`config.mk`:
```
export PLATFORM = ihp-sg13g2
export DESIGN_NAME = uart_tx16
export DESIGN_NICKNAME = d
export VERILOG_FILES = /design/src/rtl/uart_tx16.sv
export SDC_FILE = /design/constraint.sdc
export NUM_CORES = 1
export LEC_CHECK = 0
export BUFFER_PORTS_ARGS = -buffer_cell sg13g2_buf_2
export CAP_MARGIN = 10
export CELL_PAD_IN_SITES_DETAIL_PLACEMENT = 1
export CELL_PAD_IN_SITES_GLOBAL_PLACEMENT = 1
export CORE_MARGIN = 24
export CORE_UTILIZATION = 47
export CTS_BUF_LIST = sg13g2_buf_4 sg13g2_buf_8
export CTS_CLUSTER_SIZE = 4
export DETAILED_ROUTE_END_ITERATION = 8
export HOLD_SLACK_MARGIN = 0.08
export PLACE_DENSITY_LB_ADDON = 0.08
export SLEW_MARGIN = 5
export SYNTH_ARGS = -nofsm -noshare
export SYNTH_HDL_FRONTEND = slang
export SYNTH_SLANG_ARGS = --single-unit
```
`constraint.sdc`:
```
create_clock -name clk -period 1.6 [get_ports clk]
set_input_delay 0.08 -clock clk [delete_from_list [all_inputs] [get_ports clk]]
set_output_delay 0.08 -clock clk [all_outputs]
set_load 0.05 [all_outputs]
```
`src/rtl/uart_tx16.sv`:
```
// rtl/uart_tx16.sv - 16-bit word UART transmitter, high byte first; optional even parity via UART_PARITY_EN
module uart_tx16 #(
    parameter int CLKS_PER_BIT = 434
) (
    input  logic        clk,
    input  logic        reset,
    input  logic        start_tx,
    input  logic [15:0] tx_value,
    output logic        uart_ready,
    output logic        tx
);

    localparam int BW = (CLKS_PER_BIT > 1) ? $clog2(CLKS_PER_BIT) : 1;
    localparam logic [BW-1:0] BAUD_LAST = BW'(CLKS_PER_BIT - 1);

    typedef enum logic [2:0] {
        IDLE,
        START,
        DATA,
`ifdef UART_PARITY_EN
        PARITY,
`endif
        STOP
    } state_t;

    state_t         state;
    logic [BW-1:0]  baud_cnt;
    logic [2:0]     bit_cnt;
    logic           byte_sel;
    logic [15:0]    shift_reg;
    logic [7:0]     data_byte;
    logic           baud_done;

    // The byte on the wire is always the top byte; the low byte shifts up between bytes.
    assign data_byte  = shift_reg[15:8];
    assign baud_done  = (baud_cnt == BAUD_LAST);
    assign uart_ready = (state == IDLE) && !start_tx;

    // Frame sequencer: tx is registered and changes on the edge that enters each bit.
    always_ff @(posedge clk) begin
        if (reset) begin
            state     <= IDLE;
            tx        <= 1'b1;
            baud_cnt  <= '0;
            bit_cnt   <= '0;
            byte_sel  <= 1'b0;
            shift_reg <= '0;
        end else begin
            case (state)
                IDLE: begin
                    baud_cnt <= '0;
                    bit_cnt  <= '0;
                    tx       <= 1'b1;
                    if (start_tx) begin
                        shift_reg <= tx_value;
                        byte_sel  <= 1'b0;
                        state     <= START;
                        tx        <= 1'b0;
                    end
                end
                START: begin
                    if (baud_done) begin
                        baud_cnt <= '0;
                        bit_cnt  <= '0;
                        state    <= DATA;
                        tx       <= data_byte[0];
                    end else begin
                        baud_cnt <= baud_cnt + 1'b1;
                    end
                end
                DATA: begin
                    if (baud_done) begin
                        baud_cnt <= '0;
                        if (bit_cnt == 3'd7) begin
                            bit_cnt <= '0;
`ifdef UART_PARITY_EN
                            state   <= PARITY;
                            tx      <= ^data_byte;
`else
                            state   <= STOP;
                            tx      <= 1'b1;
`endif
                        end else begin
                            bit_cnt <= bit_cnt + 3'd1;
                            tx      <= data_byte[3'(bit_cnt + 3'd1)];
                        end
                    end else begin
                        baud_cnt <= baud_cnt + 1'b1;
                    end
                end
`ifdef UART_PARITY_EN
                PARITY: begin
                    if (baud_done) begin
                        baud_cnt <= '0;
                        bit_cnt  <= '0;
                        state    <= STOP;
                        tx       <= 1'b1;
                    end else begin
                        baud_cnt <= baud_cnt + 1'b1;
                    end
                end
`endif
                STOP: begin
                    if (baud_done) begin
                        baud_cnt <= '0;
                        bit_cnt  <= '0;
                        if (!byte_sel) begin
                            // Second byte follows immediately, no idle gap.
                            byte_sel  <= 1'b1;
                            shift_reg <= {shift_reg[7:0], 8'h00};
                            state     <= START;
                            tx        <= 1'b0;
                        end else begin
                            byte_sel <= 1'b0;
                            state    <= IDLE;
                            tx       <= 1'b1;
                        end
                    end else begin
                        baud_cnt <= baud_cnt + 1'b1;
                    end
                end
                default: begin
                    state    <= IDLE;
                    tx       <= 1'b1;
                    baud_cnt <= '0;
                    bit_cnt  <= '0;
                end
            endcase
        end
    end

endmodule

```
==> impl_metrics.toml, run 1 <==
[synthesis]
yosysWarnings = 1
ys.flop_type = "dfrbpq_1"
synth.avg_cell_area_um2 = 15.4
syn_area_um2 = 3130
synth.area.top_cells = "dfrbpq_1 (50%), nor2_1 (6.7%), nand2_1 (5.8%)"
syn_inst = 203
seq_area_frac_synth_pct = 50.1
yosysTopAreaCell = "dfrbpq_1"
yosysTopAreaCellShare_pct = 50.1
ys_types = 32
ys_seq_elements = 32

[cells_and_area]
fill_cells = 415
fin_util_pct = 62.1
num_antenna_cells = 0
multi_input_area_um2 = 1370
final_cells = 275
largest_register_ffs = 16
regArea_um2 = 1570
drive_gt1_share_pct = 13.5
layout.nets = 296
final_area_um2 = 3810
syn2layout_area_growth_pct = 21.7

[cts]
cts_tree = "built"
cts_made_buffers = 9
clock_latency_ps = 220
cts_buffer_depth = 2
cts.clk_slew.worst_paths_ps = 40
holdBufCountCts = 9
cts-root-buf = "buf_4"
cts-resized-gates = 0
h-tree-depth = 3
cts.sinks = 32
cts_setup_buffers = 0

[min_path]
hold_path.class = "in2reg"
holdPathStages = 5
hp-start = "tx_value[12]"
holdPathEnd = "shift_reg[12]"

[sta]
drv_slew = 0
slew_headroom_pct = 86.6
setup_viol = 0
clock_skew_ps = 5.29
rsz0062_at_grt = "no"
fin_crit_ps = 1300
finalSetupTns_ps = 0
post-route-period-util_pct = 81.4
drv_fanout = 0
hold_viol = 0
setup_ws_ps = 298
fmax_ghz = 0.768
tightest_slew_ps = 336

[floorplan]
num_rows = 20
pin_count = 21
dieArea_um2 = 16800
core_area_um2 = 6130
start_util_pct = 51.0
die_x_um = 130
taps = 0
die_h_um = 130

[detailed_routing]
drt_first_pass_iters = 4
vias_per_cell = 5.45
wirelength_mm = 6.06
vias = 1498
ant_nets = 0
first_iter_violations = 96
routedWlPerCell_um = 22.0
drc = 0

[worst_setup_path]
reg2reg_from = "baud_cnt[1]"
worst-setup-path-type = "reg2reg"
worst-endpoint-arrival_ps = 1390
reg2reg_to = "state[0]"
worstPathCellList = "or3_1 > nor4_2 > buf_1 > buf_1 > nand4_1 > a21oi_1"
cp-end-kind = "flop"
reg2regPathDepth = 6
cp_top_family = "simple AND/OR/NAND/NOR gates"
path_buf_inv = 2
cp_max_fo = 6
slowest_delay_ps = 230
crit_slowest_cell = "nor4_2"
cp-startpoint = "baud_cnt[1]"
crit_required_ps = 1690
ff2ff_setup_slack_ps = 300
crit_top_cell = "buf_1"
cp-start-kind = "flop"

[global_route]
grt.overflow.total = 0
antenna_found_initial = 0
grtUsageTotal_pct = 5.41
grt_start_max_net_pins = 9
grt_first_pass_wirelength_mm = 9.89
grt_pass1_vias = 1652

[pwr]
p_leak_nw = 134
p_seq_share_pct = 68.6
power_switching_w = 0.000266
combinationalPowerShare_pct = 8.0
peakVddDrop_v = 0.00322
clkPwrFrac_pct = 23.4
p_sw_share_pct = 16.1
power_density_nw_per_um2 = 434
p_int_w = 0.00139

[placed_design]
hpwlAfterDp_mm = 4.57
place_ws_ps = 306
placedCellCount = 257
numPortBuffers = 20
place_area_um2 = 3530
place_congestion = 0.488

[status]
status = "completed"

[job]
drv_cap = 0
==> through the flow <==
stage | hold WS (ps) | power [W]
detailed placement | 227 | 0.00126
floorplan | 176 | 0.00123
global placement | 222 | 0.00126
CTS | 128 | 0.00167
finish | 126 | 0.00165
global route | 137 | 0.00172
==> worst min-delay path: cells and delay by family <==
family | cells | cell delay, ps
simple gates | 3 | 130
buf+inv | 1 | 60
compound gates | 1 | 50
==> metal layers <==
layer   GRT usage [%]  vias to the layer above  wire, um
Metal1              -                      807         -
Metal2           14.0                      662      3340
Metal3           8.33                       29      2550
Metal4              0                        0       171
Metal5              0                        -         0
==> synthesized netlist by cell type (all sizes together), types with 4 or more instances <==
master / count
buf: 11
nor2b: 12
xnor2: 4
nor3: 16
dfrbpq: 32
xor2: 5
a21oi: 10
nor2: 29
o21ai: 19
nand2b: 4
inv: 14
nand2: 25
==> worst max-delay path by stage <==
stage                    to  cells past startpoint
5_1_grt        shift_reg[2]                      6
3_3_place_gp   shift_reg[0]                      6
3_5_place_dp   shift_reg[2]                      6
4_1_cts            state[0]                      6
6_report           state[0]                      6
2_1_floorplan            tx                      6
==> logic make-up after synthesis <==
group / share of synthesized area (%)
AOI/OAI and AO/OA: 10.6
xor gates and xnor gates: 4.18
buffers and inverters: 5.86
DFF: 50.1
muxes: 1.22
other: 0.232
and+or+nand+nor: 27.8
==> cells in the final DEF (no fill, tap or decap), drive strengths merged <==
master and n:
inv 14, nor2b 12, xor2 5, buf 43
a221oi 2, a21oi 10, and4 1, a21o 1
mux2 2, nand2b 4, a22oi 2, o21ai 19
or3 2, nor2 29, dlygate4sd3 9, nor3 16
xnor2 4, nand3 3, and2 3, nand2 25
dfrbpq 32, nand4 3, nor4 2, tiehi 32
==> final cells by class <==
type                       count  share of cell area [%]
clock buffer                   9                    3.43
sequential                    32                    41.2
multi-input combinational    145                    36.0
inverter                      14                    2.00
timing repair buffer          43                    11.3
tie                           32                    6.10
==> power groups by stage <==
| stage | Sequential, W | Combinational [W] | Clock [W] |
|---|---|---|---|
| final | 0.00113 | 0.000132 | 0.000387 |
| after global routing | 0.00114 | 0.000148 | 0.000434 |
| after CTS | 0.00113 | 0.000131 | 0.000402 |
| after detailed placement | 0.00115 | 0.000117 | 0 |
| after global placement | 0.00114 | 0.000112 | 0 |
| after floorplan | 0.00114 | 0.0000822 | 0 |
Power figures use the tool's default switching activity.
==> inputs of run 2 (changes only) <==
Clock period 1.6 ns to 1.35 ns, I/O delays scaled along.
==> run 2 against run 1 <==
Clock power grew 16%. Count of clock-buffer cells in the layout unchanged. Critical endpoint is now bit_cnt[0]. Largest power group unchanged. Non-clock buffer count is 4 higher. Sequential power increased by 19%. Total power is 18% higher. Cell area is 0.86% higher. Highest routed layer unchanged. Sequential share of layout area decreased by 0.35 points. Largest cell class unchanged. Fmax grew 4.1%. Core utilization is 0.53 points higher.
==> impl_metrics.toml, run 2 (synthesis results as in run 1) <==
[status]
status = "completed"

[worst_setup_path]
cp_max_fo = 7
slowest_delay_ps = 230
crit_top_cell = "buf_2"
crit_slowest_cell = "nor4_2"
worst-setup-path-type = "reg2reg"
worst-endpoint-arrival_ps = 1340
path_buf_inv = 2
crit_required_ps = 1440
worstPathCellList = "nand4_1 > nor4_2 > buf_2 > buf_2 > nor2b_1 > a22oi_1 > nor2_1"
reg2reg_to = "bit_cnt[0]"
cp-end-kind = "flop"
cp-start-kind = "flop"
cp_top_family = "simple AND/OR/NAND/NOR gates"
reg2regPathDepth = 7
reg2reg_from = "baud_cnt[7]"
ff2ff_setup_slack_ps = 100

[detailed_routing]
wirelength_mm = 6.10
routedWlPerCell_um = 21.8
ant_nets = 0
vias = 1493
vias_per_cell = 5.35
drt_first_pass_iters = 4
drc = 0
first_iter_violations = 85

[sta]
tightest_slew_ps = 374
setup_ws_ps = 99.6
fin_crit_ps = 1250
drv_slew = 0
setup_viol = 0
hold_viol = 0
rsz0062_at_grt = "no"
clock_skew_ps = 4.62
post-route-period-util_pct = 92.6
fmax_ghz = 0.800
drv_fanout = 0
slew_headroom_pct = 85.1
finalSetupTns_ps = 0

[cts]
cts_made_buffers = 9
cts-root-buf = "buf_4"
cts_tree = "built"
h-tree-depth = 3
cts.clk_slew.worst_paths_ps = 30
cts_buffer_depth = 2
clock_latency_ps = 220
cts.sinks = 32

[floorplan]
die_x_um = 130
die_h_um = 130
taps = 0
num_rows = 20
start_util_pct = 51.0
dieArea_um2 = 16800
pin_count = 21
core_area_um2 = 6130

[cells_and_area]
fill_cells = 426
final_area_um2 = 3840
layout.nets = 300
largest_register_ffs = 16
fin_util_pct = 62.6
syn2layout_area_growth_pct = 22.7
final_cell_mix = "dfrbpq_1 (32), tiehi (32), nor2_1 (29), nand2_1 (25), buf_2 (22)"
drive_gt1_share_pct = 14.0
num_antenna_cells = 0

[min_path]
hp-start = "tx_value[8]"
holdPathEnd = "shift_reg[8]"
holdPathStages = 5
hold_path.class = "in2reg"

[pwr]
p_leak_nw = 131
combinationalPowerShare_pct = 8.1
power_density_nw_per_um2 = 508
p_seq_share_pct = 68.9
p_int_w = 0.00164
clkPwrFrac_pct = 23.0
p_sw_share_pct = 15.7
peakVddDrop_v = 0.00231
power_switching_w = 0.000307

[placed_design]
place_congestion = 0.487
hpwlAfterDp_mm = 4.65
place_area_um2 = 3540
place_ws_ps = 47.7
numPortBuffers = 20

[global_route]
grt_pass1_vias = 1634
antenna_found_initial = 0
grtUsageTotal_pct = 5.45
grt_first_pass_wirelength_mm = 9.93
grt_start_max_net_pins = 9
grt.overflow.total = 0

[job]
drv_cap = 0
## run 2: cell types whose count changed in the layout (fill, tap and decap cells not counted), sizes merged
cell  before  now
buf       43   47
## run 2: metal layers
| layer | wire [um] | track usage [%] |
|---|---|---|
| Metal2 | 3450 | 14.2 |
| Metal3 | 2590 | 8.28 |
| Metal4 | 55 | 0 |
| Metal5 | 0 | 0 |
## run 2: worst max-delay path by stage
stage               depth (start not counted)         from    endpoint
CTS                                         7  baud_cnt[1]    state[0]
global route                                7  baud_cnt[5]    state[0]
detailed placement                          7  baud_cnt[1]    state[0]
finish                                      7  baud_cnt[7]  bit_cnt[0]
floorplan                                   6  baud_cnt[1]          tx
global placement                            7  baud_cnt[1]    state[0]
## run 2: final cells by class
| type | count | area, um^2 | share of cell area [%] |
|---|---|---|---|
| sequential | 32 | 1570 | 40.8 |
| clock buffer | 9 | 131 | 3.40 |
| timing repair buffer | 47 | 463 | 12.1 |
| tie | 32 | 232 | 6.05 |
| multi-input combinational | 145 | 1370 | 35.7 |
| inverter | 14 | 76.2 | 1.98 |
## run 2: worst register-to-register path, stage delays in order (launching register included)
cell	delay, ps
dfrbpq_1	210
nand4_1	160
nor4_2	230
buf_2	140
buf_2	110
nor2b_1	80
a22oi_1	130
nor2_1	70
## run 2: power groups by stage
stage          Clock (W)  Combinational [W]  Sequential [W]
2_1_floorplan          0          0.0000975         0.00136
3_3_place_gp           0           0.000133         0.00136
3_5_place_dp           0           0.000138         0.00136
4_1_cts         0.000464           0.000155         0.00134
5_1_grt         0.000502           0.000177         0.00135
6_report        0.000448           0.000158         0.00134
## run 2: stage by stage
stage / instances / hold WS [ps] / power, W
floorplan: 234 / 163 / 0.00145
global placement: 259 / 229 / 0.00149
detailed placement: 259 / 234 / 0.00150
CTS: 277 / 110 / 0.00196
global route: 279 / 125 / 0.00202
finish: 279 / 114 / 0.00195
## run 2: what timing repair did
item / in CTS / in global routing
hold endpoints to repair: 11 / 0
setup buffers: 0 / 2
endpoints found under the setup margin: 0 / 6
gates resized for setup: 0 / 2
hold buffers: 9 / 0
